--- config.mk ---
export PLATFORM = asap7
export DESIGN_NAME = riscv_halt_monitor
export DESIGN_NICKNAME = d
export VERILOG_FILES = /design/src/rtl/riscv_halt_monitor.sv
export SDC_FILE = /design/constraint.sdc
export NUM_CORES = 1
export LEC_CHECK = 0
export BUFFER_PORTS_ARGS = -buffer_cell BUFx2_ASAP7_75t_R
export CAP_MARGIN = 40
export CORE_AREA = 0.5 0.5 14.4 14.6
export CORNER = TC
export CTS_BUF_LIST = BUFx4_ASAP7_75t_R BUFx8_ASAP7_75t_R BUFx16f_ASAP7_75t_R
export CTS_CLUSTER_SIZE = 24
export DETAILED_ROUTE_END_ITERATION = 12
export DIE_AREA = 0 0 14.9 15.1
export GPL_TIMING_DRIVEN = 1
export PLACE_DENSITY = 0.84
export SLEW_MARGIN = 15
export SYNTH_ARGS = -nofsm -noshare
export SYNTH_HDL_FRONTEND = slang
export SYNTH_SLANG_ARGS = --single-unit
--- constraint.sdc ---
# times in ps, capacitances in fF
create_clock -name clock -period 530 [get_ports clock]
set_input_delay 26.5 -clock clock [delete_from_list [all_inputs] [get_ports clock]]
set_output_delay 26.5 -clock clock [all_outputs]
set_load 1 [all_outputs]
--- src/rtl/riscv_halt_monitor.sv ---
// End-of-program monitor for the single-cycle RISC-V core: detects ECALL/EBREAK,
// jump-to-self loops and watchdog expiry, freezes the core, drains, then raises finish_flag.
module riscv_halt_monitor #(
    parameter int XLEN         = 32,
    parameter int CNT_WIDTH    = 32,
    parameter int LOOP_LIMIT   = 4,
    parameter int DRAIN_CYCLES = 2,
    parameter int WDT_CYCLES   = 100000
) (
    input  logic                 clock,
    input  logic                 rst,
    input  logic                 instr_valid,
    input  logic [XLEN-1:0]      pc,
    input  logic [31:0]          instr,
    output logic                 stall_core,
    output logic                 finish_flag,
    output logic [1:0]           halt_cause,
    output logic [XLEN-1:0]      halt_pc,
    output logic [CNT_WIDTH-1:0] cycle_count,
    output logic [CNT_WIDTH-1:0] instret_count
);

    localparam int LOOP_W  = $clog2(LOOP_LIMIT + 1);
    localparam int DRAIN_W = (DRAIN_CYCLES < 1) ? 1 : $clog2(DRAIN_CYCLES + 1);
    localparam bit WDT_EN  = (WDT_CYCLES != 0);
    localparam logic [CNT_WIDTH-1:0] WDT_LAST =
        (WDT_CYCLES == 0) ? '0 : CNT_WIDTH'(WDT_CYCLES - 1);

    localparam logic [31:0] ENC_ECALL  = 32'h0000_0073;
    localparam logic [31:0] ENC_EBREAK = 32'h0010_0073;

    localparam logic [1:0] CAUSE_SYS  = 2'b01;
    localparam logic [1:0] CAUSE_LOOP = 2'b10;
    localparam logic [1:0] CAUSE_WDT  = 2'b11;

    typedef enum logic [1:0] {
        ST_RUN   = 2'd0,
        ST_DRAIN = 2'd1,
        ST_DONE  = 2'd2
    } state_t;

    state_t state, state_nxt;

    logic [XLEN-1:0]    prev_pc;
    logic               prev_vld;
    logic [LOOP_W-1:0]  loop_cnt;
    logic [LOOP_W-1:0]  loop_inc;
    logic [DRAIN_W-1:0] drain_cnt;
    logic [DRAIN_W-1:0] drain_inc;

    logic in_run;
    logic t_sys;
    logic t_loop;
    logic t_wdt;
    logic repeat_hit;
    logic trigger;
    logic [1:0] cause_win;

    function automatic logic [CNT_WIDTH-1:0] sat_inc(input logic [CNT_WIDTH-1:0] v);
        return (&v) ? v : v + CNT_WIDTH'(1);
    endfunction

    // Trigger evaluation; only meaningful while running
    always_comb begin
        in_run     = (state == ST_RUN);
        repeat_hit = instr_valid && prev_vld && (pc == prev_pc);
        loop_inc   = loop_cnt + LOOP_W'(1);
        drain_inc  = drain_cnt + DRAIN_W'(1);
        t_sys      = instr_valid && ((instr == ENC_ECALL) || (instr == ENC_EBREAK));
        t_loop     = repeat_hit && (loop_inc == LOOP_W'(LOOP_LIMIT));
        t_wdt      = WDT_EN && (cycle_count == WDT_LAST);
        trigger    = in_run && (t_sys || t_loop || t_wdt);
        if (t_sys)       cause_win = CAUSE_SYS;
        else if (t_loop) cause_win = CAUSE_LOOP;
        else             cause_win = CAUSE_WDT;
    end

    always_ff @(posedge clock or posedge rst) begin
        if (rst) state <= ST_RUN;
        else     state <= state_nxt;
    end

    always_comb begin
        state_nxt = state;
        case (state)
            ST_RUN: begin
                if (trigger) state_nxt = (DRAIN_CYCLES == 0) ? ST_DONE : ST_DRAIN;
            end
            ST_DRAIN: begin
                if (drain_inc == DRAIN_W'(DRAIN_CYCLES)) state_nxt = ST_DONE;
            end
            ST_DONE:  state_nxt = ST_DONE;
            default:  state_nxt = ST_RUN;
        endcase
    end

    always_comb begin
        stall_core  = (state != ST_RUN);
        finish_flag = (state == ST_DONE);
    end

    // Counters, loop tracking and halt capture; everything clears on reset
    always_ff @(posedge clock or posedge rst) begin
        if (rst) begin
            cycle_count   <= '0;
            instret_count <= '0;
            prev_pc       <= '0;
            prev_vld      <= 1'b0;
            loop_cnt      <= '0;
            drain_cnt     <= '0;
            halt_cause    <= 2'b00;
            halt_pc       <= '0;
        end else begin
            if (state != ST_DONE) cycle_count <= sat_inc(cycle_count);
            if (in_run) begin
                drain_cnt <= '0;
                if (instr_valid) begin
                    instret_count <= sat_inc(instret_count);
                    prev_pc       <= pc;
                    prev_vld      <= 1'b1;
                    loop_cnt      <= repeat_hit ? loop_inc : '0;
                end
                if (trigger) begin
                    halt_cause <= cause_win;
                    halt_pc    <= pc;
                end
            end else if (state == ST_DRAIN) begin
                drain_cnt <= drain_inc;
            end
        end
    end

endmodule
==> results.sh, run 1 <==
export IMPL_status="finished clean"
export IMPL_via_per_inst=6.72
export IMPL_vias=8430
export IMPL_area_growth_pct=35.5
export IMPL_relSlewSlack_pct=32.4
export IMPL_clkSinkCount=138
export IMPL_n_antenna_cell=0
export IMPL_postLayoutCellArea_um2=143
export IMPL_dp_cells=1074
export IMPL_routed_wirelength_um=2370
export IMPL_finalCriticalPeriod_ps=424
export IMPL_slew_viol_final=0
export IMPL_syn_area_per_cell_um2=0.153
export IMPL_synth_cell_types=33
export IMPL_crit_path_start_kind="register"
export IMPL_gr_total_overflow=0
export IMPL_rsz0062_at_grt="false"
export IMPL_io_pins=167
export IMPL_vdd_ir_drop_max_mv=2.34
export IMPL_cts_made_buffers=17
export IMPL_coreArea_um2=194
export IMPL_worstPathRequired_ps=616
export IMPL_setup_tns_ps=0
export IMPL_dr_pass1_iters=5
export IMPL_worst_slack_ps=106
export IMPL_ys_ff_latch=138
export IMPL_drc_errors=0
export IMPL_grt_pass1_vias=7889
export IMPL_hold_slack_ps=2.84
export IMPL_num_rows=52
export IMPL_powerDensity_mw_per_mm2=5220
export IMPL_synth_area_um2=105
export IMPL_ys_seq_area_share_pct=49.7
export IMPL_tightest_slew_ps=216
export IMPL_hold_viol_final=0
export IMPL_ant_nets=0
export IMPL_start_util_pct=54.3
export IMPL_layout_cells_non_filler=1254
export IMPL_root_buffer="BUFx4"
export IMPL_path_class="register to register"
export IMPL_period_share_pct=80.0
export IMPL_htree_levels=4
export IMPL_grt_pass1_wl_um=3790
export IMPL_ys_warnings_count=1
export IMPL_grtUsageTotal_pct=12.9
export IMPL_hp_class="input pin to register"
export IMPL_path_max_fanout=16
export IMPL_worstSetupEndpointType="register"
export IMPL_clk_pin_slew_worst_paths_ps=15
export IMPL_syn_inst=690
export IMPL_clk_latency_ps=107
export IMPL_cts_tree="done"
export IMPL_dp_slack_ps=113
export IMPL_place_congestion=0.564
export IMPL_power_leakage_nw=117
export IMPL_finalClockSkew_ps=7.40
export IMPL_finalSetupViolations=0
export IMPL_final_nets=1204
export IMPL_reg2reg_slack_ps=106
export IMPL_drv_cap=0
export IMPL_grt_max_degree=90
export IMPL_die_area_um2=225
export IMPL_hpwl_um=1460
export IMPL_fmax_mhz=2360
export IMPL_die_y_um=15.1
export IMPL_drt_initial_drc_count=242
export IMPL_port_buffers=165
export IMPL_cts_path_max_buffers=2
export IMPL_fp_dieW_um=14.9
export IMPL_cp_arrival_ps=510
export IMPL_placed_area_um2=125
export IMPL_drive_above_1_share_pct=45.3
export IMPL_avgRoutedWirePerCell_um=1.89
## final cells by class
cell class              instances  area, um^2
repair buffers                319        23.8
clock inverters                13        1.17
inverters                     119        5.25
tie cells                     138        6.04
clock buffers                  19        5.51
flip-flops and latches        138        52.3
fillers                       914        51.4
well taps                     104        3.03
multi-input cells             404        45.6
## sequential cells by signal, summed over array words and instances, names as in the netlist
register	cells
halt_pc	32
prev_pc	32
prev_vld	1
state	2
drain_cnt	2
halt_cause	2
cycle_count	32
loop_cnt	3
instret_count	32
## kinds of logic after synthesis
| logic type | count (synthesis) | synth area share, % |
|---|---|---|
| DFF | 138 | 49.7 |
| xor gates and xnor gates | 60 | 9.18 |
| and+or+nand+nor | 195 | 17.5 |
| AOI/OAI and AO/OA | 149 | 16.7 |
| buffers and inverters | 147 | 6.98 |
| other | 1 | 0.0415 |
## worst max-delay path: stages, from the launching register on
cell and delay, ps:
DFFASRHQNx1 79, OR5x1 60, OR3x1 61, OR5x1 69
OAI21x1 61, OR5x1 46, XNOR2x2 24
## power breakdown
part / leakage [nW] / internal [mW] / switching (mW)
registers: 22.0 / 0.227 / 0.0165
clock network: 10.0 / 0.235 / 0.151
logic: 84.7 / 0.0617 / 0.0531
total: 117 / 0.524 / 0.220
## metal layers
metal	share of wire, %	GRT usage (%)	vias up	wire (um)
M7	0	0	-	0
M6	0	0	0	0
M5	3.2	3.48	0	75
M4	13	4.09	107	306
M3	51	26.7	736	1200
M2	33	28.9	4475	784
M1	-	-	3112	-
## stage by stage
stage / total power [mW] / util (%)
after floorplan: 0.317 / -
after global placement: 0.345 / 64.3
after detailed placement: 0.346 / 64.4
after CTS: 0.745 / 73.3
after global routing: 0.764 / 73.5
final: 0.745 / 73.5
## cell usage after synthesis
library cell | number | area [um^2]
OA22x2 | 3 | 0.437
OAI21x1 | 7 | 0.816
AO22x1 | 1 | 0.131
AO31x2 | 1 | 0.233
OR4x1 | 29 | 2.96
AND4x1 | 17 | 1.74
NOR2x1 | 22 | 1.92
AND3x1 | 9 | 0.787
OA21x2 | 81 | 8.27
XNOR2x2 | 42 | 6.74
TIEHIx1 | 1 | 0.0437
AND5x1 | 5 | 0.583
DFFASRHQNx1 | 138 | 52.3
AO221x1 | 33 | 4.81
BUFx6f | 1 | 0.146
OAI22x1 | 1 | 0.146
OA211x2 | 5 | 0.583
AOI22x1 | 6 | 0.875
OR3x1 | 30 | 2.62
XOR2x2 | 15 | 2.41
OA31x2 | 1 | 0.219
INVx1 | 119 | 5.21
BUFx3 | 2 | 0.175
AOI21x1 | 4 | 0.467
AND2x2 | 14 | 1.22
BUFx2 | 25 | 1.82
OR2x2 | 7 | 0.612
AO32x1 | 1 | 0.117
AO21x1 | 5 | 0.437
NAND2x1 | 46 | 4.02
XNOR2x1 | 3 | 0.525
OR5x1 | 15 | 1.75
NOR3x1 | 1 | 0.160
## path summary, 6_finish.rpt
| kind | cells after the start | endpoint | startpoint |
|---|---|---|---|
| worst max-delay path | 6 | cycle_count[17] | cycle_count[0] |
| worst min-delay path | 5 | halt_pc[10] | pc[10] |
| worst max register to register | 6 | cycle_count[17] | cycle_count[0] |
| worst min register to register | 1 | drain_cnt[1] | drain_cnt[1] |
| max in group asynchronous | 6 | halt_pc[14] | rst |
| min in group asynchronous | 5 | instret_count[25] | rst |
## layout by cell type, fill, tap and decap left out, drive strengths merged, types with 9 or more instances in the layout
cell type and count:
AND2 14, AND3 9, AND4 17, AO221 33
BUF 338, DFFASRHQN 138, INV 132, NAND2 46
NOR2 22, OA21 81, OR3 30, OR4 29
OR5 15, TIEHI 138, XNOR2 45, XOR2 15
## timing repair
item / 4_1_cts / 5_1_grt
gates resized for setup: 0 / 0
setup buffers: 0 / 0
hold endpoints to repair: 160 / 2
hold buffers: 144 / 2
(Power assumes the default switching activity.)
==> run 2: changes to the inputs <==
--- a/config.mk
+++ b/config.mk
@@ -5,14 +5,15 @@
 export SDC_FILE = /design/constraint.sdc
 export NUM_CORES = 1
 export LEC_CHECK = 0
+export ABC_AREA = 1
 export BUFFER_PORTS_ARGS = -buffer_cell BUFx2_ASAP7_75t_R
 export CAP_MARGIN = 40
-export CORE_AREA = 0.5 0.5 14.4 14.6
+export CORE_AREA = 0.5 0.5 15.9 16.1
 export CORNER = TC
 export CTS_BUF_LIST = BUFx4_ASAP7_75t_R BUFx8_ASAP7_75t_R BUFx16f_ASAP7_75t_R
 export CTS_CLUSTER_SIZE = 24
 export DETAILED_ROUTE_END_ITERATION = 12
-export DIE_AREA = 0 0 14.9 15.1
+export DIE_AREA = 0 0 16.4 16.6
 export GPL_TIMING_DRIVEN = 1
 export PLACE_DENSITY = 0.84
 export SLEW_MARGIN = 15
==> constraint.sdc (replaced) <==
# times in ps, capacitances in fF
create_clock -name clock -period 420 [get_ports clock]
set_input_delay 21 -clock clock [delete_from_list [all_inputs] [get_ports clock]]
set_output_delay 21 -clock clock [all_outputs]
set_load 1 [all_outputs]
==> run 2 against run 1 <==
Against the previous run: maximum frequency increased by 15%; sequential share of layout area decreased by 6.0 points; clock skew decreased by 0.15 ps; highest routed layer unchanged; clock-buffer cell count decreased by 1; critical path depth increased by 3; synthesized area increased by 27%; routed wire length increased by 21%; flip-flop and latch count unchanged; via count increased by 20%; largest power group unchanged; critical path type unchanged; synthesized cell count increased by 44%; final area increased by 19%.
==> results.sh, run 2 <==
export IMPL_status="finished clean"
export IMPL_synth_area_um2=134
export IMPL_ys_seq_area_share_pct=39.0
export IMPL_die_y_um=16.6
export IMPL_cpMostUsedCell="NOR2x2"
export IMPL_coreArea_um2=236
export IMPL_gr_total_overflow=0
export IMPL_synth_async_reset_ratio_pct=100
export IMPL_drv_cap=0
export IMPL_die_area_um2=272
export IMPL_num_rows=57
export IMPL_vdd_ir_drop_max_mv=3.41
export IMPL_htree_levels=4
export IMPL_powerDensity_mw_per_mm2=4780
export IMPL_wl_m2_um=969
export IMPL_netlist_top_cells_area="DFFASRHQNx1, NOR2x1, NAND2x1, OAI21x1, NAND3x1"
export IMPL_synth_common_cells="NOR2x1, INVx1, DFFASRHQNx1, NAND2x1, OAI21x1"
export IMPL_via_per_inst=6.50
export IMPL_ys_ff_latch=138
export IMPL_crit_path_start_kind="register"
export IMPL_place_congestion=0.565
export IMPL_rsz0062_at_grt="false"
export IMPL_hpwl_um=1880
export IMPL_avgRoutedWirePerCell_um=1.83
export IMPL_synth_top_area_share_pct=39.0
export IMPL_wl_m4_um=294
export IMPL_cts_tree="done"
export IMPL_grtUsageTotal_pct=13.0
export IMPL_grt_max_degree=76
export IMPL_clk_pin_slew_worst_paths_ps=15
export IMPL_setup_tns_ps=0
export IMPL_io_pins=167
export IMPL_slew_viol_final=0
export IMPL_post_cts_setup_buffers=0
export IMPL_vias=10100
export IMPL_syn_inst=993
export IMPL_p_total_uw=814
export IMPL_port_buffers=165
export IMPL_drt_initial_drc_count=184
export IMPL_path_cells="NOR2x2, AND3x2, NAND2x2, NOR3x2, NAND3x2, NOR2x2, AOI21x1, INVx4, OAI21x1"
export IMPL_max_stage_delay_ps=72
export IMPL_finalClockSkew_ps=7.25
export IMPL_synth_most_common_cell="NOR2x1"
export IMPL_area_growth_pct=27.1
export IMPL_layout_common_cells="BUFx2, NOR2x1, DFFASRHQNx1, TIEHIx1, INVx1"
export IMPL_hold_viol_final=0
export IMPL_yosysTopAreaCell="DFFASRHQNx1"
export IMPL_post_route_util_pct=72.2
export IMPL_ant_nets=0
export IMPL_fp_dieW_um=16.4
export IMPL_drc_errors=0
export IMPL_cts_path_max_buffers=2
export IMPL_grt_pass1_vias=9764
export IMPL_ys_warnings_count=1
export IMPL_hp_class="input pin to register"
export IMPL_fmax_mhz=2720
export IMPL_routed_wirelength_um=2860
export IMPL_relSlewSlack_pct=42.6
export IMPL_final_nets=1500
export IMPL_clkSinkCount=138
export IMPL_synth_cell_types=39
export IMPL_tightest_slew_ps=184
export IMPL_clk_latency_ps=107
export IMPL_route_m3_wl_um=1520
export IMPL_cts_made_buffers=17
export IMPL_slowest_stage="DFFASRHQNx1"
export IMPL_grt_pass1_wl_um=4620
export IMPL_worstPathRequired_ps=500
export IMPL_period_share_pct=87.5
export IMPL_postCtsHoldBufs=153
export IMPL_finalCriticalPeriod_ps=368
export IMPL_power_leakage_nw=142
export IMPL_worstSetupEndpointType="register"
export IMPL_cp_arrival_ps=448
export IMPL_drive_above_1_share_pct=32.5
export IMPL_final_common_cell="BUFx2"
export IMPL_n_antenna_cell=0
export IMPL_syn_area_per_cell_um2=0.135
export IMPL_root_buffer="BUFx4"
export IMPL_path_class="register to register"
export IMPL_dr_pass1_iters=4
export IMPL_finalSetupViolations=0
export IMPL_synth_main_ff_cell="DFFASRHQNx1"
export IMPL_path_max_fanout=14
export IMPL_start_util_pct=56.8
[run 2: changes by cell type in the layout (fill, tap and decap cells not counted), sizes merged, moves of 37 or more]
| cell | before | now |
|---|---|---|
| XNOR2 | 45 | 3 |
| NOR2 | 22 | 145 |
| NAND2 | 46 | 131 |
| AND3 | 9 | 46 |
| OA21 | 81 | 5 |
| NAND3 | 0 | 49 |
| AO21 | 5 | 44 |
| OAI21 | 7 | 86 |
[run 2: area by class of cell]
cell class	count	area [um^2]
multi-input combinational	655	70.5
fill	1113	65.5
sequential	138	52.3
timing repair buffer	330	24.7
inverter	153	7.04
tie	138	6.04
clock buffer	18	5.41
tap	114	3.32
clock inverter	14	1.20
[run 2: per-stage QoR]
step                      cells  hold slack [ps]  setup WS (ps)  instance area (um^2)
after floorplan            1130             28.9           26.2                   140
after global placement     1375             52.1           61.4                   153
after detailed placement   1375             52.1           58.4                   153
after CTS                  1560            0.671           54.7                   170
after global routing       1560            0.206           40.4                   170
final                      1560             4.05           52.4                   170
[run 2: final timing paths]
path	from	endpoint	slack [ps]	cells past startpoint
min reg2reg	loop_cnt[2]	loop_cnt[2]	57	1
min	pc[23]	halt_pc[23]	4	6
min in group asynchronous	rst	halt_pc[25]	7	6
max reg2reg	cycle_count[0]	cycle_count[8]	52	9
max in group asynchronous	rst	halt_pc[13]	356	6
max	cycle_count[0]	cycle_count[8]	52	9
[run 2: per-layer routing]
metal	up-vias	track usage [%]	part of all wire [%]
M2	5487	29.8	34
M4	102	2.62	10
M3	695	27.6	53
M7	-	0	0
M6	0	0	0
M1	3854	-	-
M5	0	3.22	2.7
[run 2: logic make-up after synthesis]
group | count (synthesis) | synth area share (%)
AOI/OAI and AO/OA | 167 | 13.7
and+or+nand+nor | 435 | 32.4
DFF | 138 | 39.0
other | 1 | 0.0326
xor gates and xnor gates | 53 | 6.37
buffers and inverters | 199 | 8.39
[run 2: worst max-delay path, delay by kind of cell, from the launching register on]
kind / cells / cell delay [ps]
compound gates: 2 / 49
buf+inv: 1 / 33
simple gates: 6 / 179
flops: 1 / 72
[run 2: power by group]
| part | internal (mW) | switching [mW] |
|---|---|---|
| Combinational | 0.0308 | 0.0420 |
| Clock | 0.292 | 0.192 |
| Sequential | 0.257 | 0 |
| Total | 0.581 | 0.234 |
